### config.mk
export PLATFORM = asap7
export DESIGN_NAME = mips_prog_loader_flat
export DESIGN_NICKNAME = d
export VERILOG_FILES = /design/src/rtl/mips_prog_loader_if.sv /design/src/rtl/mips_prog_loader.sv /design/src/flat_wrapper.sv
export SDC_FILE = /design/constraint.sdc
export NUM_CORES = 1
export LEC_CHECK = 0
export BUFFER_PORTS_ARGS = -buffer_cell BUFx2_ASAP7_75t_R
export CAP_MARGIN = 30
export CORE_MARGIN = 1.2
export CORE_UTILIZATION = 48
export CORNER = TC
export CTS_CLUSTER_DIAMETER = 30
export DETAILED_ROUTE_END_ITERATION = 6
export HOLD_SLACK_MARGIN = 2.0
export PLACE_DENSITY_LB_ADDON = 0.15
export RECOVER_POWER = 50
export SYNTH_ARGS = -nofsm -noshare
export SYNTH_HDL_FRONTEND = slang
export SYNTH_SLANG_ARGS = --single-unit
### constraint.sdc
# times in ps, capacitances in fF
create_clock -name clk1 -period 280 [get_ports clk1]
set_input_delay 0 -clock clk1 [delete_from_list [all_inputs] [get_ports clk1]]
set_output_delay 0 -clock clk1 [all_outputs]
set_load 5 [all_outputs]
### src/rtl/mips_prog_loader_if.sv
// Bus bundle between the program loader and its surroundings: the program
// word stream, the unified memory port, the core control lines and the
// readback stream. The loader side is "master"; memory, core and the
// stream endpoints together form the "slave" side.
interface mips_prog_loader_if #(
   parameter int ADDR_W = 10,
   parameter int DATA_W = 32
);
   // program word stream into the loader
   logic              in_valid;
   logic [DATA_W-1:0] in_data;
   logic              in_last;
   logic              in_ready;

   // unified memory port
   logic              mem_we;
   logic [ADDR_W-1:0] mem_addr;
   logic [DATA_W-1:0] mem_wdata;
   logic [DATA_W-1:0] mem_rdata;
   logic              mem_own;

   // core control
   logic              cpu_pc_load;
   logic [ADDR_W-1:0] cpu_pc_value;
   logic              cpu_run;
   logic              cpu_halted;

   // readback stream out of the loader
   logic              out_valid;
   logic [DATA_W-1:0] out_data;
   logic              out_last;
   logic              out_ready;

   modport master (
      input  in_valid, in_data, in_last,
      output in_ready,
      output mem_we, mem_addr, mem_wdata, mem_own,
      input  mem_rdata,
      output cpu_pc_load, cpu_pc_value, cpu_run,
      input  cpu_halted,
      output out_valid, out_data, out_last,
      input  out_ready
   );

   modport slave (
      output in_valid, in_data, in_last,
      input  in_ready,
      input  mem_we, mem_addr, mem_wdata, mem_own,
      output mem_rdata,
      input  cpu_pc_load, cpu_pc_value, cpu_run,
      output cpu_halted,
      input  out_valid, out_data, out_last,
      output out_ready
   );
endinterface

### src/rtl/mips_prog_loader.sv
// Program loader / run sequencer for the pipelined MIPS32 core.
// Streams a program into unified memory, loads the start PC, lets the core
// run until it halts (or a cycle budget expires), then streams a window of
// data memory back out.
module mips_prog_loader #(
   parameter int ADDR_W  = 10,
   parameter int DATA_W  = 32,
   parameter int CNT_W   = 16,
   parameter int TIMEOUT = 4000
) (
   input  logic               clk1,
   input  logic               reset,
   input  logic               go,
   input  logic [ADDR_W-1:0]  cfg_load_base,
   input  logic [ADDR_W-1:0]  cfg_start_pc,
   input  logic [ADDR_W-1:0]  cfg_dump_base,
   input  logic [CNT_W-1:0]   cfg_dump_len,
   mips_prog_loader_if.master bus,
   output logic               busy,
   output logic               done,
   output logic               timeout_err,
   output logic [CNT_W-1:0]   run_cycles
);

   typedef enum logic [2:0] {
      S_IDLE,
      S_LOAD,
      S_INIT,
      S_RUN,
      S_DUMP_RD,
      S_DUMP_OUT,
      S_DONE
   } state_t;

   // last RUN cycle allowed before abort (run counter starts at 0)
   localparam logic [CNT_W-1:0] TO_LAST = (TIMEOUT == 0) ? '0 : CNT_W'(TIMEOUT - 1);

   state_t            state, state_nxt;
   logic [ADDR_W-1:0] wr_addr;
   logic [ADDR_W-1:0] rd_addr;
   logic [ADDR_W-1:0] start_pc;
   logic [CNT_W-1:0]  dump_len;
   logic [CNT_W-1:0]  dump_left;
   logic [CNT_W-1:0]  run_cnt;
   logic              timeout_q;
   logic [DATA_W-1:0] rdata_q;
   logic              first_q;
   logic              to_hit;

   assign to_hit = (TIMEOUT != 0) && (run_cnt == TO_LAST);

   // state register
   always_ff @(posedge clk1) begin
      // NOTE: sequential state uses non-blocking assignments so every flop
      // samples pre-edge values regardless of process ordering.
      if (reset) state <= S_IDLE;
      else       state <= state_nxt;
   end

   // next-state decode
   always_comb begin
      // NOTE: default first so every path assigns state_nxt and no latch is inferred.
      state_nxt = state;
      case (state)
         S_IDLE, S_DONE: if (go) state_nxt = S_LOAD;
         S_LOAD:         if (bus.in_valid && bus.in_last) state_nxt = S_INIT;
         S_INIT:         state_nxt = S_RUN;
         S_RUN: begin
            // halt has priority over a coincident timeout
            if (bus.cpu_halted)  state_nxt = (dump_len != '0) ? S_DUMP_RD : S_DONE;
            else if (to_hit)     state_nxt = S_DONE;
         end
         S_DUMP_RD:      state_nxt = S_DUMP_OUT;
         S_DUMP_OUT: begin
            if (bus.out_ready) state_nxt = (dump_left == CNT_W'(1)) ? S_DONE : S_DUMP_RD;
         end
         default:        state_nxt = S_IDLE;
      endcase
   end

   // per-state outputs, all derived from the current state
   always_comb begin
      bus.in_ready    = 1'b0;
      bus.mem_we      = 1'b0;
      bus.mem_addr    = '0;
      bus.mem_wdata   = '0;
      bus.mem_own     = 1'b0;
      bus.cpu_pc_load = 1'b0;
      bus.cpu_run     = 1'b0;
      bus.out_valid   = 1'b0;
      bus.out_last    = 1'b0;
      busy            = 1'b0;
      done            = 1'b0;
      case (state)
         S_LOAD: begin
            busy          = 1'b1;
            bus.mem_own   = 1'b1;
            bus.in_ready  = 1'b1;
            // write strobe follows the handshake combinationally
            bus.mem_we    = bus.in_valid;
            bus.mem_addr  = wr_addr;
            bus.mem_wdata = bus.in_data;
         end
         S_INIT: begin
            busy            = 1'b1;
            bus.cpu_pc_load = 1'b1;
         end
         S_RUN: begin
            busy        = 1'b1;
            bus.cpu_run = 1'b1;
         end
         S_DUMP_RD: begin
            busy         = 1'b1;
            bus.mem_own  = 1'b1;
            bus.mem_addr = rd_addr;
         end
         S_DUMP_OUT: begin
            busy          = 1'b1;
            bus.mem_own   = 1'b1;
            bus.mem_addr  = rd_addr;
            bus.out_valid = 1'b1;
            bus.out_last  = (dump_left == CNT_W'(1));
         end
         S_DONE:  done = 1'b1;
         default: ;
      endcase
   end

   // session configuration, load/dump addresses, run counter and error flag
   always_ff @(posedge clk1) begin
      if (reset) begin
         wr_addr   <= '0;
         rd_addr   <= '0;
         start_pc  <= '0;
         dump_len  <= '0;
         dump_left <= '0;
         run_cnt   <= '0;
         timeout_q <= 1'b0;
      end else begin
         case (state)
            S_IDLE, S_DONE: begin
               if (go) begin
                  wr_addr   <= cfg_load_base;
                  rd_addr   <= cfg_dump_base;
                  start_pc  <= cfg_start_pc;
                  dump_len  <= cfg_dump_len;
                  dump_left <= cfg_dump_len;
                  run_cnt   <= '0;
                  timeout_q <= 1'b0;
               end
            end
            S_LOAD: begin
               if (bus.in_valid) wr_addr <= wr_addr + ADDR_W'(1);
            end
            S_RUN: begin
               if (run_cnt != '1) run_cnt <= run_cnt + CNT_W'(1);
               if (!bus.cpu_halted && to_hit) timeout_q <= 1'b1;
            end
            S_DUMP_OUT: begin
               if (bus.out_ready) begin
                  rd_addr   <= rd_addr + ADDR_W'(1);
                  dump_left <= dump_left - CNT_W'(1);
               end
            end
            default: ;
         endcase
      end
   end

   // hold the read word so out_data stays put while the consumer stalls
   always_ff @(posedge clk1) begin
      if (reset) begin
         first_q <= 1'b0;
         rdata_q <= '0;
      end else begin
         first_q <= (state == S_DUMP_RD);
         if (first_q) rdata_q <= bus.mem_rdata;
      end
   end

   // first DUMP_OUT cycle forwards the fresh memory word, later cycles the held copy
   assign bus.out_data     = first_q ? bus.mem_rdata : rdata_q;
   assign bus.cpu_pc_value = start_pc;
   assign timeout_err      = timeout_q;
   assign run_cycles       = run_cnt;

endmodule

### src/flat_wrapper.sv
// flat-port wrapper written by rule: the top's interface ports become plain ports
module mips_prog_loader_flat 
#(
   parameter int ADDR_W  = 10,
   parameter int DATA_W  = 32,
   parameter int CNT_W   = 16,
   parameter int TIMEOUT = 4000
)
  (clk1, reset, go, cfg_load_base, cfg_start_pc, cfg_dump_base, cfg_dump_len, busy, done, timeout_err, run_cycles, bus_in_valid, bus_in_data, bus_in_last, bus_in_ready, bus_mem_we, bus_mem_addr, bus_mem_wdata, bus_mem_own, bus_mem_rdata, bus_cpu_pc_load, bus_cpu_pc_value, bus_cpu_run, bus_cpu_halted, bus_out_valid, bus_out_data, bus_out_last, bus_out_ready);
  mips_prog_loader_if #(.ADDR_W(ADDR_W), .DATA_W(DATA_W)) bus_i ();
  input  logic clk1;
  input  logic reset;
  input  logic go;
  input  logic [ADDR_W-1:0] cfg_load_base;
  input  logic [ADDR_W-1:0] cfg_start_pc;
  input  logic [ADDR_W-1:0] cfg_dump_base;
  input  logic [CNT_W-1:0] cfg_dump_len;
  output logic busy;
  output logic done;
  output logic timeout_err;
  output logic [CNT_W-1:0] run_cycles;
  input wire logic [$bits(bus_i.in_valid)-1:0] bus_in_valid;
  input wire logic [$bits(bus_i.in_data)-1:0] bus_in_data;
  input wire logic [$bits(bus_i.in_last)-1:0] bus_in_last;
  output wire logic [$bits(bus_i.in_ready)-1:0] bus_in_ready;
  output wire logic [$bits(bus_i.mem_we)-1:0] bus_mem_we;
  output wire logic [$bits(bus_i.mem_addr)-1:0] bus_mem_addr;
  output wire logic [$bits(bus_i.mem_wdata)-1:0] bus_mem_wdata;
  output wire logic [$bits(bus_i.mem_own)-1:0] bus_mem_own;
  input wire logic [$bits(bus_i.mem_rdata)-1:0] bus_mem_rdata;
  output wire logic [$bits(bus_i.cpu_pc_load)-1:0] bus_cpu_pc_load;
  output wire logic [$bits(bus_i.cpu_pc_value)-1:0] bus_cpu_pc_value;
  output wire logic [$bits(bus_i.cpu_run)-1:0] bus_cpu_run;
  input wire logic [$bits(bus_i.cpu_halted)-1:0] bus_cpu_halted;
  output wire logic [$bits(bus_i.out_valid)-1:0] bus_out_valid;
  output wire logic [$bits(bus_i.out_data)-1:0] bus_out_data;
  output wire logic [$bits(bus_i.out_last)-1:0] bus_out_last;
  input wire logic [$bits(bus_i.out_ready)-1:0] bus_out_ready;
  assign bus_i.in_valid = bus_in_valid;
  assign bus_i.in_data = bus_in_data;
  assign bus_i.in_last = bus_in_last;
  assign bus_in_ready = bus_i.in_ready;
  assign bus_mem_we = bus_i.mem_we;
  assign bus_mem_addr = bus_i.mem_addr;
  assign bus_mem_wdata = bus_i.mem_wdata;
  assign bus_mem_own = bus_i.mem_own;
  assign bus_i.mem_rdata = bus_mem_rdata;
  assign bus_cpu_pc_load = bus_i.cpu_pc_load;
  assign bus_cpu_pc_value = bus_i.cpu_pc_value;
  assign bus_cpu_run = bus_i.cpu_run;
  assign bus_i.cpu_halted = bus_cpu_halted;
  assign bus_out_valid = bus_i.out_valid;
  assign bus_out_data = bus_i.out_data;
  assign bus_out_last = bus_i.out_last;
  assign bus_i.out_ready = bus_out_ready;
  mips_prog_loader #(.ADDR_W(ADDR_W), .DATA_W(DATA_W), .CNT_W(CNT_W), .TIMEOUT(TIMEOUT)) u_core (.clk1(clk1), .reset(reset), .go(go), .cfg_load_base(cfg_load_base), .cfg_start_pc(cfg_start_pc), .cfg_dump_base(cfg_dump_base), .cfg_dump_len(cfg_dump_len), .bus(bus_i), .busy(busy), .done(done), .timeout_err(timeout_err), .run_cycles(run_cycles));
endmodule
# --- Word level (Yosys, flattened, before mapping) ---
# Index checks and enable logic that the tools add are counted.
# W data, S select, Z words.
word_totals:
  regBits: 115
  n_memories: 0
  romBits: 0
  ramBits: 0
  wordCells: 83
  inputBits: 117
  latchBits: 0
classes:
  mux: 35
  bitwise: 0
  n_mul: 0
  shifts: 0
  magnitude_cmp: 0
  n_reduce_logical: 18
  addsub: 4
  n_eq_ne: 16
  div: 0
ops:
  columns: ["cell", "n"]
  rows:
  - ["$mux W16", 4]
  - ["$mux W32", 2]
  - ["$pmux W16 S2", 2]
  - ["$pmux W10 S2", 3]
  - ["$mux W10", 4]
  - ["$add A10 B1 Y10 const B", 2]
  - ["$pmux W3 S6", 1]
  - ["$add A16 B1 Y16 const B", 1]
  - ["$eq A16 B1 Y1 const B", 1]
  - ["$eq A16 B12 Y1 const B", 1]
  - ["$ne A16 B16 Y1 const B", 1]
  - ["$reduce_bool A16 Y1", 1]
  - ["$sub A16 B1 Y16 const B", 1]
  - ["$mux W3", 5]
  - ["$reduce_and A3 Y1", 4]
  - ["$mux W1", 11]
  - ["$eq A3 B3 Y1 const B", 3]
  - ["$eq A3 B2 Y1 const B", 2]
  - ["$ne A2 B1 Y1 const B", 3]
  - ["$ne A2 B2 Y1 const B", 3]
  - ["$reduce_bool A2 Y1", 3]
  - ["$reduce_or A5 Y1", 1]
  - ["$mux W2", 2]
  - ["$reduce_and A4 Y1", 1]
  - ["other kinds (9)", 11]

# --- Logic depth before layout (Yosys ltp) ---
# Gate-level depths: netlist of run 1.
logic_depth:
  word_depth: 4
  mapped_depth: 9
  ltp_nobuf: 6

# --- Worst setup path before layout of run 1 ---
# No wires, ideal clock.
synth_path:
  kind: "register to register"
  startpoint: "register u_core.run_cnt[3], in the netlist u_core.run_cycles[3]"
  endpoint: "register u_core.run_cnt[2], in the netlist u_core.run_cycles[2]"
  stages_incl_launch_ff: 9
  period_less_slack_ps: 327.0
  setup_slack_ps: -47.0
  setup_time_ps: 19.4
  path_buffers: 3
  arrival_ps: 307.5
  path_cell_list: "DFFHQNx1 > OR5x1 > BUFx6f > OR5x1 > BUFx6f > OAI21x1 > BUFx6f > OA211x2 > OA21x2"
synth_via:
  elab_chain_len: 3
synth_rtl:
  columns: ["item", "line_no", "source"]
  rows:
  - ["start, declared", "mips_prog_loader.sv:44", "logic [CNT_W-1:0] run_cnt;"]
  - ["start signal, assigned", "mips_prog_loader.sv:156", "if (run_cnt != '1) run_cnt <= run_cnt + CNT_W'(1);"]
  - ["$ne A16 B16 Y1", "mips_prog_loader.sv:156", null]
  - ["$ne A2 B1 Y1 (no source line)", null, null]
  - ["$reduce_and A3 Y1 (no source line)", null, null]
# No other way between the ends.
# A chain may end at the register's enable or synchronous reset.

# --- Final worst setup path of run 1 ---
layout_path:
  startpoint: "register u_core.state[2]"
  endpoint: "register u_core.dump_left[14]"
layout_via:
  elab_chain_len: 4
layout_rtl:
  columns: ["item", "line_no", "source"]
  rows:
  - ["start, declared", "mips_prog_loader.sv:38", "state_t state, state_nxt;"]
  - ["start signal, assigned", "mips_prog_loader.sv:57", "else state <= state_nxt;"]
  - ["$eq A3 B3 Y1 / $logic_not A3 Y1 (equally long branches)", "mips_prog_loader.sv:140", "case (state)"]
  - ["$reduce_or A2 Y1", "mips_prog_loader.sv:140", null]
  - ["$ne A2 B2 Y1 (no source line) / $reduce_bool A2 Y1 (equally long branches)", null, null]
  - ["$reduce_and A3 Y1 (no source line)", null, null]
  - ["end signal, assigned", "mips_prog_loader.sv:147", "dump_left <= cfg_dump_len;"]
  - ["end signal, assigned", "mips_prog_loader.sv:162", "dump_left <= dump_left - CNT_W'(1);"]
  - ["end, declared", "mips_prog_loader.sv:43", "logic [CNT_W-1:0] dump_left;"]
# Several ways; a longest one is shown, not always the timed one.

==> flow_summary.json, run 1 <==
{
  "synthSimpleGateAreaFrac": 0.280,
  "pwr-share-seq": 0.281,
  "startpoint_type": "register",
  "worst-setup-path-type": "register to register",
  "mostFrequentLayoutCells": "BUFx2 (475), BUFx3 (118), DFFHQNx1 (114)",
  "dp_hpwl_um": 1780,
  "root_buffer": "BUFx4",
  "cts_tree": "done",
  "synth_nets": 866,
  "finalSetupViolCount": 38,
  "dieArea_um2": 265,
  "clk_latency_ps": 84,
  "ant_nets": 0,
  "stdcell_area_um2": 151,
  "diodes": 0,
  "rsz0062_at_grt": "yes",
  "fin_util": 0.808,
  "synth.avg_cell_area_um2": 0.123,
  "wl_per_cell_um": 2.14,
  "io_pins": 227,
  "die_w_um": 16.3,
  "worstPathArrival_ps": 361,
  "max_freq_ghz": 3.42,
  "drc": 0,
  "r2r_setup_slack_ps": -12,
  "synth_compound_area_frac": 0.271,
  "clkPwrFrac": 0.287,
  "core_area_um2": 187,
  "synth.ff_latch_count": 115,
  "cts_sinks": 115,
  "routed_wl_um": 3130,
  "routed-wl-m4_um": 356,
  "async_flop_share": 0,
  "violations": "negative setup slack",
  "end_kind": "register",
  "m2Wirelength_um": 1040,
  "intPower_w": 0.00151,
  "portBuffers": 226,
  "vias": 10255,
  "vias_per_cell": 7.02,
  "ys.flop_type": "DFFHQNx1",
  "m3_length_um": 1570,
  "power.density_nw_per_um2": 14900,
  "hold_start": "bus_mem_rdata[5]",
  "r2r_cells": 8,
  "switching_power_w": 0.000742,
  "pwr-share-comb": 0.432,
  "worst_pin_slew_ps": 90.5,
  "layout-drive-gt1-share": 0.594,
  "die_h_um": 16.3,
  "synth_sequential_area_ratio": 0.363,
  "vdd_drop_max_mv": 5.26,
  "clockBufferDepth": 2,
  "overflow": 0,
  "synth_xor_xnor_area_share": 0.00174,
  "fillCellCount": 795,
  "num_rows": 50,
  "syn_to_final_growth_pct": 63.3,
  "whs_endpoint": "u_core.rdata_q[5]",
  "syn_inst": 749,
  "nets": 1465,
  "fin_worst_skew_ps": 5.66,
  "drv_slew": 0,
  "cp_max_fo": 7,
  "period_share": 1.04,
  "cts_htree_levels": 4,
  "clk_pin_slew_ps": 14,
  "gp_congestion": 0.571,
  "p_leak_nw": 163,
  "dpl_cell_area_um2": 115,
  "period_needed_ps": 292,
  "whs_path_depth": 7,
  "final_hold_viol_count": 0,
  "grt_pass1_wl_um": 4440,
  "synth-adder-area-share": 0,
  "final_common_cell": "BUFx2",
  "grt_use_total": 0.129,
  "reg2reg_from": "u_core.state[2]",
  "hp-class": "input pin to register",
  "drv_cap": 0,
  "grt_pass1_vias": 8940,
  "yosys_warnings": 1,
  "cts_inserted_buffers": 17,
  "grt_max_degree": 57,
  "synth_cell_types": 31,
  "start_util": 0.495,
  "drtPass1Iterations": 4,
  "status": "complete, but fails checks",
  "syn_area_um2": 92.4,
  "cp_data_required_time_ps": 349,
  "synth_comb_area_leader": "simple AND/OR/NAND/NOR gates",
  "drtIter0Drc": 268,
  "slew_headroom": 0.717,
  "swShare": 0.329,
  "reg2reg_to": "u_core.dump_left[14]",
  "fin_ws_ps": -12.3
}
[cells in the mapped netlist, drive strengths merged, types with 9 or more instances]
library cell  number  area share
AND2              47       0.045
AND3              55       0.052
AND4              15       0.017
AND5               9       0.011
AO21              51       0.048
AO32              22       0.028
AOI21             16       0.020
BUF               60       0.051
DFFHQN           115        0.36
INV               70       0.033
NAND2             77       0.073
NOR2              17       0.016
OA21              16       0.018
OA211             40       0.051
OAI21             53       0.067
OR3               33       0.031
OR4               13       0.015
OR5               10       0.013
[area by class of cell]
type                            count  area (µm²)  share of cell area
Sequential cell                   115        33.5               0.222
Multi-Input combinational cell    505        52.7               0.349
Inverter                           70        3.31              0.0219
Clock buffer                       28        5.83              0.0387
Tap cell                          100        2.92              0.0193
Clock inverter                      3       0.219             0.00145
Timing Repair Buffer              639        52.3               0.347
[power by group through the flow]
stage                     combinational (W)  sequential (W)  clock [W]
after CTS                          0.000860        0.000631   0.000647
after global placement             0.000702        0.000646          0
after global routing                0.00100        0.000635   0.000665
final                              0.000973        0.000633   0.000648
after floorplan                    0.000523        0.000651          0
after detailed placement           0.000704        0.000646          0
[what timing repair did]
action / in CTS / in global routing
gates resized for setup: 74 / 48
setup buffers: 26 / 38
hold buffers: 231 / 42
pin swaps: 21 / 49
endpoints found under the setup margin: 87 / 116
endpoints found under the hold margin: 103 / 27
gates cloned: 6 / 5
[cell families (layout without fill, tap and decap cells)]
kind of cell	Yosys count	count (layout)
compound gates	220	221
xor+xnor	1	1
buf+inv	130	740
flops	115	115
simple gates	283	283
[through the flow]
stage	worst slack [ps]	total power, W	TNS, ps	hold slack [ps]	std cells
floorplan	-42.5	0.00117	-399	8.95	749
global placement	-14.2	0.00135	-84.3	29.7	1090
detailed placement	-18.1	0.00135	-141	30.4	1090
CTS	-14.7	0.00214	-151	-34.4	1384
global route	-18.9	0.00230	-720	3.31	1460
finish	-12.3	0.00225	-189	6.32	1460
[flip-flops by register name (all words and copies together), names as in the netlist]
signal and count:
u_core.dump_left 16, u_core.bus.cpu_pc_value 10, u_core.run_cycles 16, u_core.rd_addr 10, u_core.wr_addr 10, u_core.dump_len 16
u_core.rdata_q 32, u_core.first_q 1, u_core.timeout_err 1, u_core.state 3
[worst max path at each step]
stage | start | endpoint
global route | u_core.state[2] | u_core.dump_len[6]
CTS | u_core.state[2] | bus_mem_addr[8]
global placement | u_core.run_cycles[2] | u_core.run_cycles[9]
finish | u_core.state[2] | u_core.dump_left[14]
detailed placement | u_core.run_cycles[8] | u_core.run_cycles[9]
floorplan | u_core.run_cycles[0] | u_core.run_cycles[2]
[per-layer routing]
layer / up-vias / track usage / share of wire
M1: 3869 / - / -
M2: 5347 / 0.278 / 0.33
M3: 867 / 0.269 / 0.50
M4: 170 / 0.0351 / 0.11
M5: 2 / 0.0436 / 0.052
M6: 0 / 0 / 0
M7: - / 0 / 0
[critical path, stage by stage, from the launching register on]
cell	delay, ps
DFFHQNx1	56
BUFx3	29
BUFx3	20
XOR2x2	34
OR2x6	37
NAND2x2	26
BUFx6f	27
AND2x4	21
AO32x1	23
Note: power is estimated with default switching activity, not from simulation.
==> inputs of run 2 (changes only) <==
--- a/config.mk
+++ b/config.mk
@@ -5,10 +5,11 @@
 export SDC_FILE = /design/constraint.sdc
 export NUM_CORES = 1
 export LEC_CHECK = 0
+export ABC_AREA = 1
 export BUFFER_PORTS_ARGS = -buffer_cell BUFx2_ASAP7_75t_R
 export CAP_MARGIN = 30
 export CORE_MARGIN = 1.2
-export CORE_UTILIZATION = 48
+export CORE_UTILIZATION = 49
 export CORNER = TC
 export CTS_CLUSTER_DIAMETER = 30
 export DETAILED_ROUTE_END_ITERATION = 6
==> run 2 against run 1 <==
Against the previous run: the flow still finishes with violations (negative setup slack); clock power is 2% higher; largest cell class unchanged; worst hold slack better by 0.18 ps; final area is 11% higher; register-to-register slack worse by 10 ps; synthesized area is 8.4% higher; final cell count is 5.8% higher; clock skew is 1.1 ps higher; power is 25% higher; worst setup slack worse by 22 ps; sequential power is 9.8% higher.
==> flow_summary.json, run 2 <==
{
  "p_leak_nw": 184,
  "whs_path_depth": 7,
  "async_flop_share": 0,
  "synth_nets": 941,
  "clk_pin_slew_ps": 15,
  "cts_htree_levels": 4,
  "final_hold_viol_count": 0,
  "routed_wl_um": 3340,
  "startpoint_type": "register",
  "grt_pass1_wl_um": 4450,
  "drtIter0Drc": 151,
  "routed-wl-m4_um": 320,
  "whs_ps": 6.51,
  "drtPass1Iterations": 4,
  "vias_per_cell": 6.60,
  "yosys_warnings": 1,
  "dp_hpwl_um": 1770,
  "violations": "negative setup slack",
  "register_area_um2": 33.5,
  "overflow": 0,
  "wl_per_cell_um": 2.16,
  "multi_input_area_um2": 62.7,
  "drv_cap": 0,
  "synthMostInstantiatedCell": "NAND2x1",
  "synth_sequential_area_ratio": 0.335,
  "drc": 0,
  "synth_cell_types": 33,
  "reg2reg_from": "u_core.state[1]",
  "synth.ff_latch_count": 115,
  "synth_comb_area_leader": "simple AND/OR/NAND/NOR gates",
  "synth_compound_area_frac": 0.266,
  "fin_worst_skew_ps": 6.73,
  "rsz0062_at_grt": "yes",
  "finalSetupViolCount": 111,
  "synth.area.top_cells": "DFFHQNx1 (34%), NAND2x1 (11%), AND2x2 (7.1%)",
  "status": "complete, but fails checks",
  "die_w_um": 16.7,
  "start_util": 0.502,
  "synthSimpleGateAreaFrac": 0.299,
  "syn_inst": 824,
  "end_kind": "output pin",
  "final_common_cell": "BUFx2",
  "finalSetupTns_ps": -1506,
  "dieArea_um2": 279,
  "grt_use_total": 0.121,
  "clockBufferDepth": 2,
  "crit_end": "bus_mem_addr[9]",
  "grt_pass1_vias": 9158,
  "yosys.area.top_type": "DFFHQNx1",
  "nets": 1544,
  "power.density_nw_per_um2": 16900,
  "synth_common_cells": "NAND2x1 (128), DFFHQNx1 (115), INVx1 (82), AND2x2 (81), OA21x2 (69)",
  "ys.flop_type": "DFFHQNx1",
  "cp_data_required_time_ps": 280,
  "root_buffer": "BUFx4",
  "fin_ws_ps": -34.1,
  "drv_slew": 0,
  "gp_congestion": 0.560,
  "die_h_um": 16.7,
  "fillCellCount": 742,
  "clk_latency_ps": 85,
  "largest_reg_flops": 32,
  "max_freq_ghz": 3.18,
  "io_pins": 227,
  "grt_max_degree": 65,
  "synth_top_area_frac": 0.335,
  "num_rows": 52,
  "portBuffers": 226,
  "ant_nets": 0,
  "worstPathArrival_ps": 314,
  "reg2reg_to": "u_core.dump_left[2]",
  "synth_xor_xnor_area_share": 0.0176,
  "r2r_cells": 12,
  "syn_area_um2": 100,
  "syn_to_final_growth_pct": 67.2,
  "vias": 10194,
  "diodes": 0,
  "m2Wirelength_um": 1150,
  "vdd_drop_max_mv": 6.29,
  "core_area_um2": 199,
  "cts_tree": "done",
  "cts_sinks": 115,
  "cts_inserted_buffers": 17,
  "m3_length_um": 1710,
  "layout-drive-gt1-share": 0.624,
  "synth.avg_cell_area_um2": 0.121,
  "worst-setup-path-type": "register to output pin",
  "slew_headroom": 0.506,
  "mostFrequentLayoutCells": "BUFx2 (438), DFFHQNx1 (114), NAND2x1 (92)",
  "cp_max_fo": 4,
  "worst_pin_slew_ps": 158,
  "hp-class": "input pin to register",
  "period_needed_ps": 314,
  "r2r_setup_slack_ps": -23,
  "synth-adder-area-share": 0,
  "critical_path.startpoint": "u_core.state[2]",
  "largest_register": "u_core.rdata_q",
  "period_share": 1.12
}
-- run 2: cell families (layout without fill, tap and decap cells) --
logic type                count (synthesis)  count (layout)
AOI/OAI and AO/OA                       244             244
xor gates and xnor gates                 11              11
buffers and inverters                   134             750
DFF                                     115             115
and+or+nand+nor                         320             320
-- run 2: cell type report --
| cell class | instances | share of cell area |
|---|---|---|
| Tap cell | 104 | 0.0181 |
| Sequential cell | 115 | 0.200 |
| Multi-Input combinational cell | 575 | 0.375 |
| Timing Repair Buffer | 629 | 0.343 |
| Inverter | 88 | 0.0250 |
| Clock inverter | 8 | 0.00645 |
| Timing Repair inverter | 1 | 0.000610 |
| Clock buffer | 24 | 0.0315 |
-- run 2: how the worst min path moves through the flow --
stage,to,from
after floorplan,u_core.state[0],go
after detailed placement,u_core.bus.cpu_pc_value[6],cfg_start_pc[6]
final,u_core.state[0],bus_in_valid
after global routing,u_core.wr_addr[9],cfg_load_base[9]
after CTS,u_core.bus.cpu_pc_value[9],cfg_start_pc[9]
after global placement,u_core.wr_addr[9],cfg_load_base[9]
-- run 2: layer usage --
| layer | vias to the layer above | share of wire | global-route usage |
|---|---|---|---|
| M1 | 3885 | - | - |
| M2 | 5422 | 0.35 | 0.275 |
| M3 | 724 | 0.51 | 0.249 |
| M4 | 161 | 0.096 | 0.0288 |
| M5 | 2 | 0.046 | 0.0359 |
| M6 | 0 | 0 | 0 |
| M7 | - | 0 | 0 |
-- run 2: stage by stage --
stage / std cells / utilization / area, µm² / setup WS [ps] / power (W)
2_1_floorplan: 824 / - / 100 / -12.5 / 0.00146
3_3_place_gp: 1160 / 0.608 / 121 / 3.72 / 0.00167
3_5_place_dp: 1160 / 0.608 / 121 / 0.310 / 0.00168
4_1_cts: 1473 / 0.774 / 154 / -34.3 / 0.00256
5_1_grt: 1544 / 0.839 / 167 / -41.4 / 0.00290
6_report: 1544 / 0.839 / 167 / -34.1 / 0.00283
-- run 2: repair_timing --
action	in CTS	in global routing
resized for setup	167	173
hold buffers	247	40
setup buffers	28	24
pin swaps	20	42
gates cloned	6	11
hold endpoints to repair	114	30
endpoints found under the setup margin	66	149
-- run 2: worst max-delay path, cell delays in order (launching register included) --
cell	delay (ps)
DFFHQNx1	58
BUFx6f	26
INVx8	9
BUFx12f	16
OR3x1	33
BUFx6f	25
NOR2x2	13
AO21x1	22
BUFx3	25
-- run 2: report_power, final --
group,internal (W),switching [W],total (W)
sequential,0.000629,0.0000660,0.000695
combinational,0.000751,0.000723,0.00147
clock,0.000415,0.000245,0.000659
total,0.00179,0.00103,0.00283
==> inputs of run 3 (changes only) <==
--- a/config.mk
+++ b/config.mk
@@ -19,3 +19,4 @@
 export SYNTH_ARGS = -nofsm -noshare
 export SYNTH_HDL_FRONTEND = slang
 export SYNTH_SLANG_ARGS = --single-unit
+export TNS_END_PERCENT = 10
==> run 3 against run 2 <==
Against the previous run: the flow still finishes with violations (negative setup slack); worst hold slack worse by 3.9 ps; first-iteration DRC count fell by 40%; utilization fell by 7.2 points; critical path depth unchanged; critical path type unchanged; largest cell class unchanged.
==> flow_summary.json, run 3 (synthesis results as in run 2) <==
{
  "status": "complete, but fails checks",
  "largest_register": "u_core.rdata_q",
  "clockBufferDepth": 2,
  "cts_sinks": 115,
  "dp_hpwl_um": 1790,
  "clk_latency_ps": 85,
  "drv_cap": 0,
  "violations": "negative setup slack",
  "finalSetupViolCount": 98,
  "grt_pass1_vias": 8632,
  "syn_to_final_growth_pct": 53.0,
  "period_share": 1.08,
  "end_kind": "output pin",
  "dieArea_um2": 279,
  "portBuffers": 226,
  "routed_wl_um": 2740,
  "slew_headroom": 0.271,
  "mostFrequentLayoutCells": "BUFx2 (469), NAND2x1 (121), DFFHQNx1 (114)",
  "fillCellCount": 989,
  "worst_pin_slew_ps": 233,
  "max_freq_ghz": 3.30,
  "diodes": 0,
  "cp_data_required_time_ps": 280,
  "cts_htree_levels": 4,
  "num_rows": 52,
  "cts_tree": "done",
  "switching_power_w": 0.000928,
  "final_hold_viol_count": 0,
  "clkPwrFrac": 0.246,
  "drv_slew": 0,
  "fin_util": 0.768,
  "pwr-share-seq": 0.286,
  "layout-drive-gt1-share": 0.580,
  "power.density_nw_per_um2": 15800,
  "swShare": 0.383,
  "worstPathArrival_ps": 303,
  "fin_ws_ps": -23.2,
  "grt_max_degree": 65,
  "cp_max_fo": 4,
  "die_w_um": 16.7,
  "whs_ps": 2.58,
  "rsz0062_at_grt": "yes",
  "drtPass1Iterations": 4,
  "final_common_cell": "BUFx2",
  "vias_per_cell": 6.34,
  "io_pins": 227,
  "die_h_um": 16.7,
  "overflow": 0,
  "startpoint_type": "register",
  "vdd_drop_max_mv": 5.37,
  "ant_nets": 0,
  "core_area_um2": 199,
  "p_leak_nw": 156,
  "grt_pass1_wl_um": 4200,
  "period_needed_ps": 303,
  "largest_reg_flops": 32,
  "grt_use_total": 0.115,
  "wl_per_cell_um": 1.84,
  "intPower_w": 0.00149,
  "pwr-share-comb": 0.468,
  "drc": 0,
  "nets": 1486,
  "root_buffer": "BUFx4",
  "worst-setup-path-type": "register to output pin",
  "start_util": 0.502,
  "hp-class": "input pin to register",
  "gp_congestion": 0.553,
  "fin_worst_skew_ps": 6.58,
  "vias": 9416,
  "cts_inserted_buffers": 17,
  "clk_pin_slew_ps": 15,
  "drtIter0Drc": 91
}
==> run 3: routing by layer <==
metal  share of wire  GRT usage  wire length, µm
M2              0.37      0.262             1020
M3              0.49      0.229             1340
M4             0.091     0.0323              248
M5             0.046     0.0362              125
M6                 0          0                0
M7                 0          0                0
==> run 3: critical path, stage by stage (launching register included) <==
cell      delay, ps
DFFHQNx1         66
BUFx6f           29
NAND2x2          13
NOR2x1           17
BUFx6f           22
AND2x4           18
NAND2x2          11
NOR2x1           14
BUFx3            27
==> run 3: worst paths after layout <==
path / startpoint / to / slack [ps] / cells after the start
max: u_core.state[1] / bus_out_last / -23 / 8
min: reset / u_core.wr_addr[2] / 3 / 6
max reg2reg: u_core.state[2] / u_core.dump_left[2] / -14 / 10
min reg2reg: u_core.dump_len[7] / u_core.dump_len[7] / 53 / 1
==> run 3: area by class of cell <==
class / instances / area (µm²) / area share
clock inverters: 12 / 2.16 / 0.0141
flip-flops and latches: 115 / 33.5 / 0.219
multi-input cells: 575 / 59.4 / 0.388
repair buffers: 572 / 46.7 / 0.305
clock buffers: 20 / 4.21 / 0.0275
inverters: 88 / 4.14 / 0.0270
well taps: 104 / 3.03 / 0.0198
==> run 3: timing repair <==
item	4_1_cts	5_1_grt
pin swaps	6	5
resized for setup	117	24
setup endpoints to repair	73	137
setup buffers	11	3
hold buffers	241	43
gates cloned	2	0
hold endpoints to repair	98	42
==> run 3: metrics by stage <==
stage               cell area, µm²  TNS, ps  total power, W  std cells  setup WS, ps
finish                         153     -958         0.00242       1486         -23.2
global route                   153    -1914         0.00249       1486         -33.8
CTS                            149     -811         0.00239       1441         -23.7
detailed placement             120        0         0.00166       1155         0.394
global placement               120        0         0.00165       1155          4.35
floorplan                      100     -333         0.00146        824         -12.8
==> run 3: power by group through the flow <==
stage | sequential (W) | clock [W] | combinational [W]
final | 0.000691 | 0.000597 | 0.00113
after global routing | 0.000696 | 0.000618 | 0.00118
after CTS | 0.000690 | 0.000601 | 0.00110
after detailed placement | 0.000706 | 0 | 0.000952
after global placement | 0.000705 | 0 | 0.000949
after floorplan | 0.000703 | 0 | 0.000753
